--- src/rtl/qam_demapper_frame_ctrl_if.sv ---
// ---------------------------------------------------------------------------
// qam_demapper_frame_ctrl_if
//   Symbol stream bundle for the QAM demapper frame controller.
//
//   Signals
//     in_valid  : symbol strobe from the demapper (one symbol per high cycle)
//     in_data   : demapped symbol bits, DATA_W wide
//     out_ready : host accept
//     out_valid : output symbol valid
//     out_data  : FIFO head symbol (first-word-fall-through)
//
//   Handshake: an output transfer happens on every rising clock edge where
//   out_valid and out_ready are both high. out_valid never depends on
//   out_ready. out_data is stable while out_valid is high and no transfer
//   has happened. The input side has no back-pressure: a symbol presented
//   with in_valid that cannot be stored is dropped and counted.
//
//   Modports
//     master : the symbol source / host side (drives in_*, out_ready)
//     slave  : the frame controller (drives out_valid, out_data)
// ---------------------------------------------------------------------------
interface qam_demapper_frame_ctrl_if #(
  parameter int DATA_W = 6
) ();
  logic              in_valid;
  logic [DATA_W-1:0] in_data;
  logic              out_ready;
  logic              out_valid;
  logic [DATA_W-1:0] out_data;

  modport master (
    output in_valid,
    output in_data,
    output out_ready,
    input  out_valid,
    input  out_data
  );

  modport slave (
    input  in_valid,
    input  in_data,
    input  out_ready,
    output out_valid,
    output out_data
  );
endinterface

--- src/rtl/qam_demapper_frame_ctrl.sv ---
// ---------------------------------------------------------------------------
// qam_demapper_frame_ctrl
//   Collects demapped QAM symbols into a FIFO and releases them to the host
//   one frame at a time. A frame is ready once the FIFO holds at least the
//   frame threshold; the host then drains exactly that many symbols, with a
//   one-cycle complete pulse on the last one.
//
//   Parameters
//     DATA_W    : bits per symbol
//     DEPTH     : FIFO depth, power of two, >= 4
//     CONT_MODE : 0 = symbols accepted only while receiving,
//                 1 = symbols accepted in every non-idle state
//
//   Ports
//     dclk       : clock, rising edge
//     reset      : synchronous, active-high
//     enable     : low forces IDLE and flushes the FIFO
//     frame_len  : symbols per frame (0 or > DEPTH means DEPTH)
//     bus        : symbol in / symbol out stream (slave side)
//     available  : frame ready or being read out
//     complete   : pulse on the last transfer of a frame
//     level      : FIFO occupancy, 0..DEPTH
//     drop_count : saturating count of discarded symbols
//     overflow   : sticky drop flag, cleared in IDLE
//     state_dbg  : current FSM state encoding
// ---------------------------------------------------------------------------
module qam_demapper_frame_ctrl #(
  parameter  int DATA_W    = 6,
  parameter  int DEPTH     = 16,
  parameter  int CONT_MODE = 0,
  localparam int AW        = $clog2(DEPTH)
) (
  input  logic                      dclk,
  input  logic                      reset,
  input  logic                      enable,
  input  logic [AW:0]               frame_len,
  qam_demapper_frame_ctrl_if.slave  bus,
  output logic                      available,
  output logic                      complete,
  output logic [AW:0]               level,
  output logic [15:0]               drop_count,
  output logic                      overflow,
  output logic [1:0]                state_dbg
);

  localparam logic [AW:0] DEPTH_V = (AW+1)'(DEPTH);

  typedef enum logic [1:0] {
    S_IDLE    = 2'd0,
    S_RECEIVE = 2'd1,
    S_READY   = 2'd2,
    S_READOUT = 2'd3
  } state_t;

  state_t            state;
  state_t            state_next;

  logic [DATA_W-1:0] mem [DEPTH];
  logic [AW-1:0]     wr_ptr;
  logic [AW-1:0]     rd_ptr;
  logic [AW:0]       thr;
  logic [AW:0]       thr_sel;
  logic [AW:0]       frame_cnt;

  logic              fifo_full;
  logic              fifo_empty;
  logic              wr_permit;
  logic              wr_en;
  logic              rd_en;
  logic              drop;
  logic              flush;
  logic              load_thr;
  logic              load_cnt;

  // Out-of-range frame lengths fall back to a full-FIFO frame.
  assign thr_sel = ((frame_len != '0) && (frame_len <= DEPTH_V)) ? frame_len : DEPTH_V;

  assign fifo_full  = (level == DEPTH_V);
  assign fifo_empty = (level == '0);

  generate
    if (CONT_MODE != 0) begin : g_cont
      assign wr_permit = (state != S_IDLE);
    end else begin : g_frame
      assign wr_permit = (state == S_RECEIVE);
    end
  endgenerate

  // enable gates the write/drop decision so that drop_count holds while
  // the block is being forced back to IDLE.
  assign wr_en = enable & bus.in_valid & wr_permit & ~fifo_full;
  assign drop  = enable & bus.in_valid & (state != S_IDLE) & ~wr_en;
  assign flush = ~enable | (state == S_IDLE);

  assign bus.out_valid = (state == S_READOUT) & ~fifo_empty;
  // Masked when empty so the output is a clean zero after reset/flush.
  assign bus.out_data  = fifo_empty ? '0 : mem[rd_ptr];
  assign rd_en         = bus.out_valid & bus.out_ready;

  assign available = (state == S_READY) | (state == S_READOUT);
  assign state_dbg = state;

  // -------------------------------------------------------------------------
  // FSM next state and control strobes
  // -------------------------------------------------------------------------
  always_comb begin
    state_next = state;
    load_thr   = 1'b0;
    load_cnt   = 1'b0;
    complete   = 1'b0;

    case (state)
      S_IDLE: begin
        state_next = S_RECEIVE;
        load_thr   = 1'b1;
      end
      S_RECEIVE: begin
        // Registered level: a symbol written this cycle is not yet counted.
        if (level >= thr) begin
          state_next = S_READY;
        end
      end
      S_READY: begin
        if (bus.out_ready) begin
          state_next = S_READOUT;
          load_cnt   = 1'b1;
        end
      end
      S_READOUT: begin
        if (rd_en && (frame_cnt == (AW+1)'(1))) begin
          complete   = 1'b1;
          state_next = S_RECEIVE;
          load_thr   = 1'b1;
        end
      end
      default: begin
        state_next = S_IDLE;
      end
    endcase

    // A transfer that did happen still reports its complete pulse, but
    // enable low always wins the state decision.
    if (!enable) begin
      state_next = S_IDLE;
      load_thr   = 1'b0;
      load_cnt   = 1'b0;
    end
  end

  // -------------------------------------------------------------------------
  // State, pointers, counters
  // -------------------------------------------------------------------------
  always_ff @(posedge dclk) begin
    if (reset) begin
      state      <= S_IDLE;
      wr_ptr     <= '0;
      rd_ptr     <= '0;
      level      <= '0;
      thr        <= '0;
      frame_cnt  <= '0;
      drop_count <= '0;
      overflow   <= 1'b0;
    end else begin
      state <= state_next;

      if (load_thr) begin
        thr <= thr_sel;
      end

      if (load_cnt) begin
        frame_cnt <= thr;
      end else if (rd_en) begin
        frame_cnt <= frame_cnt - (AW+1)'(1);
      end

      if (flush) begin
        wr_ptr <= '0;
        rd_ptr <= '0;
        level  <= '0;
      end else begin
        if (wr_en) begin
          wr_ptr <= wr_ptr + AW'(1);
        end
        if (rd_en) begin
          rd_ptr <= rd_ptr + AW'(1);
        end
        // Simultaneous write and read leaves the occupancy unchanged.
        case ({wr_en, rd_en})
          2'b10:   level <= level + (AW+1)'(1);
          2'b01:   level <= level - (AW+1)'(1);
          default: level <= level;
        endcase
      end

      if (drop && (drop_count != 16'hFFFF)) begin
        drop_count <= drop_count + 16'd1;
      end

      if (flush) begin
        overflow <= 1'b0;
      end else if (drop) begin
        overflow <= 1'b1;
      end
    end
  end

  // Storage array carries no reset; validity is tracked by the pointers.
  always_ff @(posedge dclk) begin
    if (wr_en) begin
      mem[wr_ptr] <= bus.in_data;
    end
  end

endmodule

--- src/flat_wrapper.sv ---
// flat-port wrapper written by rule: the top's interface ports become plain ports
module qam_demapper_frame_ctrl_flat 
#(
  parameter  int DATA_W    = 6,
  parameter  int DEPTH     = 16,
  parameter  int CONT_MODE = 0,
  localparam int AW        = $clog2(DEPTH)
)
  (dclk, reset, enable, frame_len, available, complete, level, drop_count, overflow, state_dbg, bus_in_valid, bus_in_data, bus_out_ready, bus_out_valid, bus_out_data);
  qam_demapper_frame_ctrl_if #(.DATA_W(DATA_W)) bus_i ();
  input  logic dclk;
  input  logic reset;
  input  logic enable;
  input  logic [AW:0] frame_len;
  output logic available;
  output logic complete;
  output logic [AW:0] level;
  output logic [15:0] drop_count;
  output logic overflow;
  output logic [1:0] state_dbg;
  input wire logic [$bits(bus_i.in_valid)-1:0] bus_in_valid;
  input wire logic [$bits(bus_i.in_data)-1:0] bus_in_data;
  input wire logic [$bits(bus_i.out_ready)-1:0] bus_out_ready;
  output wire logic [$bits(bus_i.out_valid)-1:0] bus_out_valid;
  output wire logic [$bits(bus_i.out_data)-1:0] bus_out_data;
  assign bus_i.in_valid = bus_in_valid;
  assign bus_i.in_data = bus_in_data;
  assign bus_i.out_ready = bus_out_ready;
  assign bus_out_valid = bus_i.out_valid;
  assign bus_out_data = bus_i.out_data;
  qam_demapper_frame_ctrl #(.DATA_W(DATA_W), .DEPTH(DEPTH), .CONT_MODE(CONT_MODE)) u_core (.dclk(dclk), .reset(reset), .enable(enable), .frame_len(frame_len), .bus(bus_i), .available(available), .complete(complete), .level(level), .drop_count(drop_count), .overflow(overflow), .state_dbg(state_dbg));
endmodule
--- config.mk ---
export PLATFORM = ihp-sg13g2
export DESIGN_NAME = qam_demapper_frame_ctrl_flat
export DESIGN_NICKNAME = d
export VERILOG_FILES = /design/src/rtl/qam_demapper_frame_ctrl_if.sv /design/src/rtl/qam_demapper_frame_ctrl.sv /design/src/flat_wrapper.sv
export SDC_FILE = /design/constraint.sdc
export NUM_CORES = 1
export LEC_CHECK = 0
export ABC_AREA = 1
export CORE_UTILIZATION = 55
export DETAILED_ROUTE_END_ITERATION = 6
export DONT_BUFFER_PORTS = 1
export PLACE_DENSITY = 0.81
export SYNTH_ARGS = -nofsm -noshare
export SYNTH_HDL_FRONTEND = slang
export SYNTH_SLANG_ARGS = --single-unit
--- constraint.sdc ---
create_clock -name dclk -period 3.4 [get_ports dclk]
set_clock_uncertainty 0.2 [all_clocks]
set_input_delay 0.34 -clock dclk [delete_from_list [all_inputs] [get_ports dclk]]
set_output_delay 0.34 -clock dclk [all_outputs]
set_load 0.05 [all_outputs]
[Yosys cells after proc, flatten, opt, wreduce, memory -nomap -nowiden]
Memories as Yosys holds them, arrays and structs flattened. A register that Yosys moved wholly into a read port is not among the register bits.
Index checks and enable logic that the tools add are counted.
Word-level totals
  register bits after elaboration: 42
  RAM bits: 96
  input bits: 16
  output and inout bits: 33
  logic and storage cells: 73
  memories kept: 1
Memories
  u_core.mem: depth 16, width 6, read ports 1, clocked after memory_dff 1, write ports 1, line qam_demapper_frame_ctrl.sv:58  | logic [DATA_W-1:0] mem [DEPTH];
Cells by class
  add/subtract/negate cells: 6
  $lt $le $gt $ge: 2
  equal/unequal tests: 11
  mux-type cells: 20
  bitwise logic cells: 13
  reduce and logical (&&, ||, !) cells: 12
Operators by type and width (number)
  16-bit by 1-bit adder with 16-bit output (second input constant): 1
  16-bit inequality test (second input constant): 1
  5-bit two-way mux: 3
  5-bit case mux with 2 select lines: 1
  5-bit by 1-bit subtractor with 5-bit output (second input constant): 2
  4-bit by 1-bit adder with 4-bit output (second input constant): 2
  1-bit two-way mux: 8
  4-bit two-way mux: 2
  2-bit case mux with 4 select lines: 1
  1-bit bitwise AND: 7
  2-bit == test (second input constant): 3
  2-bit two-way mux: 3
  6-bit two-way mux: 1
  2-bit inequality test (second input constant): 3
  2-bit nonzero test: 3
  5-bit by 1-bit adder with 5-bit output (second input constant): 1
  5-bit by 1-bit == test with 1-bit output (second input constant): 1
  5-bit == test (second input constant): 1
  5-bit >= comparator: 1
  5-bit less-or-equal comparator (second input constant): 1
  5-bit zero test: 1
  5-bit nonzero test: 1
  2-bit by 1-bit == test with 1-bit output (second input constant): 2
  1-bit inverter: 4
  6 further kinds: 10

[Logic depth before layout (Yosys ltp)]
Gate-level depths: netlist of the first run.
  word-level depth: 8
  gate-level depth with buffers: 13
  depth with buffers taken out: 12

[Worst setup path after synthesis of the first run]
No wires, ideal clock.
  kind: register to register
  from: reg u_core.drop_count[0]
  to: reg u_core.drop_count[1]
  setup time: 0.121 ns
  arrival: 1.509 ns
  required time: 3.079 ns
  slack: 1.570 ns
  stages on the path, launching flop included: 12
  buffers on the path: 2
  period minus slack after synthesis: 1.830 ns
  path through: dfrbpq_1 > nand2_2 > nor3_2 > nand4_1 > nor3_2 > nand3_1 > nor3_2 > nand3_1 > buf_4 > buf_16 > a21oi_1 > nor2_2
Between the ends
  longest elaborated chain between the ends: 2
  elaborated cells between the ends (all ways): 3
  classes of those cells: add/sub: 1; eq/ne: 1; reduce/logical: 1
RTL lines
  start: declaration: line qam_demapper_frame_ctrl.sv:41  | output logic [15:0] drop_count,
  start signal: assignment: line qam_demapper_frame_ctrl.sv:196  | drop_count <= drop_count + 16'd1;
  branches (longest 2 deep; another with 16-bit by 1-bit adder with 16-bit output)
Several ways; the timed one is not identified.
A chain may end at the register's enable or synchronous reset.

==> results.sh, run 1 <==
export IMPL_syn_to_final_growth_pct=22.0
export IMPL_setup_tns_ps=0
export IMPL_worstMarginPinSlew_ps=518
export IMPL_period_needed_ps=2550
export IMPL_synth_common_cells="o21ai_1 (158), nand2_1 (153), dfrbpq_1 (142), a21oi_1 (91), inv_1 (85)"
export IMPL_h_tree_depth=5
export IMPL_required_ps=2860
export IMPL_start_kind="register"
export IMPL_cts_tree="built"
export IMPL_dieArea_um2=35200
export IMPL_ys_seq_area_share_pct=54.3
export IMPL_setup_viol=0
export IMPL_grt_max_degree=19
export IMPL_cp_max_fo=8
export IMPL_crit_end="bus_out_data[2]"
export IMPL_utilization_pct=68.0
export IMPL_yosysTopAreaCell="dfrbpq_1"
export IMPL_ir_worst_vdd_v=0.00356
export IMPL_first_global_vias=5966
export IMPL_dieHeight_um=188
export IMPL_yosysMostFrequentCell="o21ai_1"
export IMPL_synth_top_cell_area_share_pct=54.3
export IMPL_finalMaxSlewViolations=0
export IMPL_synth_cells=836
export IMPL_clk_pin_slew_ps=30
export IMPL_ant_nets=0
export IMPL_stdcell_area_um2=15600
export IMPL_synth_seq_cells=142
export IMPL_hold_buffers=14
export IMPL_initial_core_util_pct=55.7
export IMPL_yosys_top_cells_area="dfrbpq_1 (54%), o21ai_1 (11%), nand2_1 (8.7%)"
export IMPL_fmax_mhz=393
export IMPL_power_density_nw_per_um2=283
export IMPL_r2r_end="u_core.drop_count[7]"
export IMPL_synth_ff_type="dfrbpq_1"
export IMPL_avgSynthCellArea_um2=15.3
export IMPL_cts_sinks=142
export IMPL_wl_per_cell_um=21.6
export IMPL_placed_area_um2=13800
export IMPL_synth_area_um2=12800
export IMPL_cts_buffers=49
export IMPL_clk_path_buf_depth=3
export IMPL_drt_iter0_markers=395
export IMPL_antenna_found_initial=0
export IMPL_violations="fanout limit"
export IMPL_timing_rr_start="u_core.drop_count[0]"
export IMPL_period_share_pct=74.9
export IMPL_slew_headroom_pct=79.3
export IMPL_die_x_um=188
export IMPL_dr_pass1_iters=5
export IMPL_place_ws_ps=1060
export IMPL_std_cell_rows=40
export IMPL_leakage_uw=0.544
export IMPL_synth_warnings=1
export IMPL_routed_wl_um=23100
export IMPL_rsz0062_at_grt="no"
export IMPL_setup_slack_ps=855
export IMPL_overflow=0
export IMPL_hold_viol=0
export IMPL_nNetsFinal=1070
export IMPL_regToRegSetupSlack_ps=1040
export IMPL_io_buffers=0
export IMPL_core_area_um2=23000
export IMPL_rr_worst_depth=12
export IMPL_critPathKind="reg -> out"
export IMPL_min_path_type="in -> reg"
export IMPL_grt_pass1_wl_um=37300
export IMPL_track_usage_pct=9.00
export IMPL_end_kind="output pin"
export IMPL_clkLatencyLatePin_ps=370
export IMPL_pin_count=49
export IMPL_hpwl_um=16500
export IMPL_drcViolationCount=0
export IMPL_drive_above_1_share_pct=5.72
export IMPL_ys_types=27
export IMPL_outcome="finished with violations"
export IMPL_diodes=0
export IMPL_vias=6067
export IMPL_cts_root_buf="buf_8"
export IMPL_postCtsSetupRepairBufs=0
export IMPL_taps=0
export IMPL_post_cts_resized=0
export IMPL_power_total_uw=4430
export IMPL_routed_via_density=5.69
export IMPL_cp_data_arrival_time_ps=2010
export IMPL_globalplace_congestion=0.512
export IMPL_drv_fanout=1
export IMPL_maxCapViolations=0
==> area by class of cell <==
| class | instances | area, µm² |
|---|---|---|
| Fill cell | 1137 | 7360 |
| Sequential cell | 142 | 6960 |
| Multi-Input combinational cell | 557 | 4930 |
| Clock buffer | 49 | 1500 |
| Tie cell | 142 | 1030 |
| Timing Repair Buffer | 75 | 671 |
| Inverter | 87 | 481 |
| Clock inverter | 14 | 76.2 |
==> state kept, by name (all words and copies together) (netlist names), named ones only <==
register           cells
u_core.level           5
u_core.drop_count     16
u_core.overflow        1
u_core.frame_cnt       5
u_core.wr_ptr          4
u_core.rd_ptr          4
u_core.state_dbg       2
u_core.mem            96
u_core.thr             5
==> metrics by stage <==
stage | hold slack, ps | cells
floorplan | 56.8 | 977
global placement | 72.1 | 987
detailed placement | 77.8 | 987
CTS | 5.69 | 1064
global route | 21.8 | 1066
finish | 27.6 | 1066
==> logic make-up (layout without fill, tap and decap cells) <==
family | Yosys count | in the layout | share of synthesized area (%)
flip-flops | 142 | 142 | 54.3
AO/OA/AOI/OAI | 280 | 280 | 20.6
other | 1 | 142 | 0.0566
buffers and inverters | 136 | 225 | 7.27
XOR/XNOR | 12 | 12 | 1.36
AND/OR/NAND/NOR | 265 | 265 | 16.4
==> critical path, cell delays in order, from the launching register on <==
cell and delay (ps):
dfrbpq_1 180, buf_1 150, buf_1 210, buf_1 210, a21o_1 160, a21oi_1 50
o21ai_1 130, nand3_1 120, a21oi_1 430
==> placed cells by master, fill, tap and decap left out, types with 28 or more instances in the layout <==
cell and n:
a21oi_1 91, o21ai_1 158, tiehi 142, nand3_1 28
buf_1 61, buf_8 33, nor2_1 37, dfrbpq_1 142
nand2_1 153, inv_1 99
==> where the power goes <==
| part | internal (µW) | total, µW | switching, µW |
|---|---|---|---|
| combinational | 38.8 | 112 | 73.2 |
| sequential | 2300 | 2310 | 16.7 |
| clock | 1410 | 2010 | 603 |
| total | 3740 | 4430 | 693 |
==> metal layers <==
metal	vias up	wire length (µm)	global-route usage, %	part of all wire (%)
Metal4	4	779	0.139	3.4
Metal5	-	12	0	0.052
Metal2	2703	12500	23.3	54
Metal1	3204	-	-	-
Metal3	156	9740	13.7	42
==> how the worst min path moves through the flow <==
stage,start,to,cells after the start
final,enable,u_core.thr[1],3
after floorplan,u_core.rd_ptr[3],register,1
after CTS,enable,u_core.thr[3],3
after global placement,u_core.rd_ptr[3],register,1
after global routing,bus_out_ready,u_core.state_dbg[0],4
after detailed placement,u_core.rd_ptr[3],register,1
Note: power is estimated with default switching activity, not from simulation.
==> inputs of run 2 (changes only) <==
Settings changed: ABC_AREA 1 to 0.
Clock period 3.4 ns to 2.5 ns, I/O delays scaled along.
==> results.sh, run 2 <==
export IMPL_power_total_uw=6060
export IMPL_cts_buffers=49
export IMPL_power_density_nw_per_um2=390
export IMPL_synth_warnings=1
export IMPL_pin_count=49
export IMPL_wl_metal3_um=9700
export IMPL_io_buffers=0
export IMPL_nNetsFinal=782
export IMPL_std_cell_rows=40
export IMPL_dp_cells=682
export IMPL_overflow=0
export IMPL_hpwl_um=15700
export IMPL_drcViolationCount=0
export IMPL_globalplace_congestion=0.494
export IMPL_yosysTopAreaCell="dfrbpq_1"
export IMPL_finalMaxSlewViolations=0
export IMPL_min_path_type="in -> reg"
export IMPL_outcome="finished with violations"
export IMPL_final_cell_mix="dfrbpq_1 (142), tiehi (142), mux2_1 (102), inv_1 (38), nor2_1 (37)"
export IMPL_dieHeight_um=188
export IMPL_start_kind="register"
export IMPL_placed_area_um2=13600
export IMPL_ir_worst_vdd_v=0.00437
export IMPL_cts_tree="built"
export IMPL_post_cts_resized=0
export IMPL_setup_viol=0
export IMPL_crit_top_cell="buf_1"
export IMPL_metal4_length_um=803
export IMPL_wirelength_metal2_um=11900
export IMPL_taps=0
export IMPL_wl_per_cell_um=28.8
export IMPL_avgSynthCellArea_um2=22.7
export IMPL_critPathKind="reg -> out"
export IMPL_track_usage_pct=8.49
export IMPL_rsz0062_at_grt="no"
export IMPL_max_stage_delay_ps=310
export IMPL_period_needed_ps=2280
export IMPL_routed_wl_um=22400
export IMPL_ant_nets=0
export IMPL_core_area_um2=23100
export IMPL_synth_common_cells="dfrbpq_1 (142), mux2_1 (102), nor2_1 (37), mux4_1 (30), buf_1 (29)"
export IMPL_path_buf_inv=2
export IMPL_drt_iter0_markers=294
export IMPL_hold_viol=0
export IMPL_whs_ps=21.4
export IMPL_synth_seq_cells=142
export IMPL_violations="fanout limit"
export IMPL_cp_max_fo=8
export IMPL_multi_input_area_um2=5290
export IMPL_fillerInstances=988
export IMPL_first_global_vias=4931
export IMPL_clk_pin_slew_ps=20
export IMPL_slew_headroom_pct=80.1
export IMPL_worstMarginPinSlew_ps=499
export IMPL_antenna_found_initial=0
export IMPL_largest_reg_flops=96
export IMPL_diodes=0
export IMPL_vias=4769
export IMPL_maxCapViolations=0
export IMPL_synth_area_um2=12900
export IMPL_period_share_pct=91.1
export IMPL_grt_pass1_wl_um=34500
export IMPL_leakage_uw=0.589
export IMPL_routed_via_density=6.13
export IMPL_worstPathCellList="buf_1 > nor4_2 > nand2_1 > buf_1 > and2_1"
export IMPL_crit_family="simple AND/OR/NAND/NOR gates"
export IMPL_cp_data_arrival_time_ps=1830
export IMPL_drv_fanout=1
export IMPL_clk_path_buf_depth=3
export IMPL_regMostFlops="u_core.mem"
export IMPL_cts_sinks=142
export IMPL_drive_above_1_share_pct=9.25
export IMPL_instances_no_fill=778
export IMPL_grt_max_degree=24
export IMPL_syn_to_final_growth_pct=20.7
export IMPL_biggestRegsByFlops="u_core.mem (96), u_core.drop_count (16)"
export IMPL_initial_core_util_pct=55.8
export IMPL_synth_top_cell_area_share_pct=54.1
export IMPL_postCtsSetupRepairBufs=0
export IMPL_seq_area_um2=6960
export IMPL_fmax_mhz=439
export IMPL_end_kind="output pin"
export IMPL_h_tree_depth=5
export IMPL_dieArea_um2=35300
export IMPL_synth_cells=568
export IMPL_highest_layer="Metal4"
export IMPL_yosysMostFrequentCell="dfrbpq_1"
export IMPL_stdcell_area_um2=15500
export IMPL_ys_types=38
export IMPL_die_x_um=188
export IMPL_critPathSlowestCell="nand2_1"
export IMPL_cts_root_buf="buf_8"
export IMPL_clkLatencyLatePin_ps=360
export IMPL_synth_ff_type="dfrbpq_1"
export IMPL_yosys_top_cells_area="dfrbpq_1 (54%), mux2_1 (14%), mux4_1 (8.9%)"
export IMPL_dr_pass1_iters=4
export IMPL_required_ps=2050
export IMPL_setup_tns_ps=0
export IMPL_ys_seq_area_share_pct=54.1
run 2: changes by cell type in the layout (fill, tap and decap cells not counted), moves of 16 or more:
cell / previous run / this run
buf_1: 61 / 33
nand2_1: 153 / 11
mux2_1: 0 / 102
a21o_1: 24 / 8
a21oi_1: 91 / 19
o21ai_1: 158 / 15
inv_1: 99 / 38
mux4_1: 0 / 30
run 2: per-layer routing:
metal	vias up	global-route usage [%]
Metal5	-	0
Metal4	0	0.214
Metal3	120	12.9
Metal2	2202	21.9
Metal1	2447	-
run 2: layout make-up:
| class | instances | area share (%) |
|---|---|---|
| Tie cell | 142 | 6.64 |
| Clock buffer | 49 | 9.69 |
| Multi-Input combinational cell | 355 | 34.1 |
| Sequential cell | 142 | 44.8 |
| Timing Repair Buffer | 52 | 3.45 |
| Inverter | 24 | 0.841 |
| Clock inverter | 14 | 0.491 |
run 2: power breakdown:
part           switching, µW  internal [µW]
registers               15.6           3120
clock network            824           1910
logic                   99.4           83.1
total                    939           5120
run 2: tightest hold or removal path, delay by kind of cell:
kind / cells / cell delay (ps)
and+or+nand+nor: 3 / 190
AOI/OAI and AO/OA: 1 / 70
run 2: what timing repair did:
| item | 4_1_cts | 5_1_grt |
|---|---|---|
| hold buffers | 17 | 0 |
| endpoints found under the hold margin | 124 | 0 |
| endpoints found under the setup margin | 0 | 0 |
run 2: through the flow:
| step | utilization [%] | setup slack, ps |
|---|---|---|
| CTS | 66.8 | 191 |
| detailed placement | 58.7 | 545 |
| floorplan | - | 808 |
| global route | 67.3 | 107 |
| global placement | 58.7 | 616 |
| finish | 67.3 | 222 |
run 2: path summary, 6_finish.rpt:
check | startpoint | slack, ps | cells past startpoint | to
worst max-delay path | u_core.level[1] | 220 | 5 | bus_out_data[4]
worst min-delay path | enable | 20 | 4 | u_core.frame_cnt[4]
worst max register to register | u_core.state_dbg[0] | 290 | 7 | u_core.thr[4]
worst min register to register | u_core.mem[2][5] | 120 | 1 | u_core.mem[2][5]
run 2: cells by family after synthesis:
kind of cell           count (synthesis)  synth area share [%]
AO/OA/AOI/OAI                         50                  3.98
buffers and inverters                 70                  4.75
flip-flops                           142                  54.1
multiplexers                         133                  23.4
AND/OR/NAND/NOR                      153                  11.6
other                                  1                0.0564
XOR/XNOR                              19                  2.14
==> inputs of run 3 (changes only) <==
Settings changed: BUFFER_PORTS_ARGS set to -buffer_cell sg13g2_buf_2, CELL_PAD_IN_SITES_DETAIL_PLACEMENT set to 1, CELL_PAD_IN_SITES_GLOBAL_PLACEMENT set to 1, CORE_UTILIZATION 55 to 51, DONT_BUFFER_PORTS 1 to unset, PLACE_DENSITY 0.81 to unset, PLACE_DENSITY_LB_ADDON set to 0.2.
==> results.sh, run 3 (synthesis gave the netlist of run 2 again) <==
export IMPL_nNetsFinal=828
export IMPL_violations="fanout limit"
export IMPL_worstPathCellList="buf_1 > mux4_1 > mux4_1 > and2_1 > buf_2"
export IMPL_overflow=0
export IMPL_placed_area_um2=14100
export IMPL_dieHeight_um=194
export IMPL_drv_fanout=1
export IMPL_internal_power_uw=5120
export IMPL_cts_buffers=49
export IMPL_std_cell_rows=41
export IMPL_leakage_uw=0.568
export IMPL_antenna_found_initial=0
export IMPL_fillerInstances=1410
export IMPL_slew_headroom_pct=83.5
export IMPL_drt_iter0_markers=253
export IMPL_multi_input_area_um2=5290
export IMPL_seqPwrFrac_pct=51.7
export IMPL_fmax_mhz=440
export IMPL_worstMarginPinSlew_ps=413
export IMPL_required_ps=2050
export IMPL_setup_tns_ps=0
export IMPL_crit_top_cell="mux4_1"
export IMPL_p_comb_share_pct=3.1
export IMPL_max_stage_delay_ps=380
export IMPL_start_kind="register"
export IMPL_cts_root_buf="buf_8"
export IMPL_switching_power_uw=948
export IMPL_maxCapViolations=0
export IMPL_syn_to_final_growth_pct=23.8
export IMPL_drive_above_1_share_pct=14.6
export IMPL_power_total_uw=6070
export IMPL_rsz0062_at_grt="no"
export IMPL_clk_path_buf_depth=3
export IMPL_ir_worst_vdd_v=0.00335
export IMPL_dr_pass1_iters=4
export IMPL_regMostFlops="u_core.mem"
export IMPL_routed_via_density=5.93
export IMPL_cp_data_arrival_time_ps=1820
export IMPL_final_cell_mix="dfrbpq_1 (142), tiehi (142), mux2_1 (102), buf_2 (49), inv_1 (38)"
export IMPL_whs_ps=47.6
export IMPL_hold_viol=0
export IMPL_p_clk_share_pct=45.2
export IMPL_post_cts_resized=0
export IMPL_clkLatencyLatePin_ps=370
export IMPL_min_path_type="in -> reg"
export IMPL_die_x_um=194
export IMPL_end_kind="output pin"
export IMPL_routed_wl_um=25400
export IMPL_outcome="finished with violations"
export IMPL_grt_max_degree=17
export IMPL_largest_reg_flops=96
export IMPL_grt_pass1_wl_um=39300
export IMPL_cts_tree="built"
export IMPL_globalplace_congestion=0.507
export IMPL_wl_per_cell_um=30.8
export IMPL_period_share_pct=90.9
export IMPL_clk_pin_slew_ps=30
export IMPL_cp_max_fo=7
export IMPL_cts_sinks=142
export IMPL_biggestRegsByFlops="u_core.mem (96), u_core.drop_count (16)"
export IMPL_power_density_nw_per_um2=381
export IMPL_core_area_um2=24500
export IMPL_dieArea_um2=37600
export IMPL_track_usage_pct=9.37
export IMPL_io_buffers=48
export IMPL_postCtsSetupRepairBufs=0
export IMPL_taps=0
export IMPL_h_tree_depth=5
export IMPL_setup_viol=0
export IMPL_period_needed_ps=2270
export IMPL_hpwl_um=18200
export IMPL_switching_share_pct=15.6
export IMPL_stdcell_area_um2=15900
export IMPL_ant_nets=0
export IMPL_vias=4890
export IMPL_pin_count=49
export IMPL_hold_buffers=15
export IMPL_initial_core_util_pct=52.4
export IMPL_diodes=0
export IMPL_finalMaxSlewViolations=0
export IMPL_critPathKind="reg -> out"
export IMPL_critPathSlowestCell="buf_1"
export IMPL_drcViolationCount=0
export IMPL_seq_area_um2=6960
export IMPL_first_global_vias=5438
==> run 3: cell count changes in the layout (fill, tap and decap cells not counted), sizes merged <==
cell         previous run  this run
buf                    84       132
dlygate4sd3            17        15
==> run 3: final timing paths <==
path / from / endpoint / cells past startpoint / slack, ps
worst max register to register: u_core.state_dbg[1] / u_core.thr[4] / 7 / 380
worst min register to register: u_core.overflow / u_core.overflow / 2 / 110
worst min-delay path: bus_in_valid / u_core.overflow / 5 / 50
worst max-delay path: register / bus_out_data[5] / 5 / 230
==> run 3: metrics by stage <==
step | worst slack (ps) | util (%) | std cells
final | 226 | 64.9 | 824
after global routing | 126 | 64.9 | 824
after CTS | 199 | 64.9 | 824
after detailed placement | 646 | 57.5 | 746
after global placement | 653 | 57.5 | 746
after floorplan | 808 | - | 709
==> run 3: per-layer routing <==
layer | global-route usage, % | vias to the layer above | routed length (µm) | share of wire [%]
Metal4 | 0.0119 | 0 | 375 | 1.5
Metal2 | 25.5 | 2296 | 15000 | 59
Metal5 | 0 | - | 0 | 0
Metal1 | - | 2536 | - | -
Metal3 | 13.3 | 58 | 10100 | 40
==> run 3: power groups by stage <==
stage	clock, µW	sequential [µW]	combinational, µW
after CTS	2770	3140	183
after global placement	0	3160	162
after detailed placement	0	3160	166
after global routing	2880	3140	210
final	2740	3140	190
after floorplan	0	3160	131
==> run 3: layout make-up <==
| cell class | instances | area share, % |
|---|---|---|
| Sequential cell | 142 | 43.7 |
| Multi-Input combinational cell | 355 | 33.2 |
| Clock buffer | 49 | 9.44 |
| Tie cell | 142 | 6.47 |
| Timing Repair Buffer | 98 | 5.92 |
| Inverter | 24 | 0.820 |
| Clock inverter | 14 | 0.478 |
==> run 3: critical path: cells and delay by family (launching register included) <==
family | cells | cell delay [ps]
buffers and inverters | 2 | 520
multiplexers | 2 | 520
flip-flops | 1 | 320
AND/OR/NAND/NOR | 1 | 90
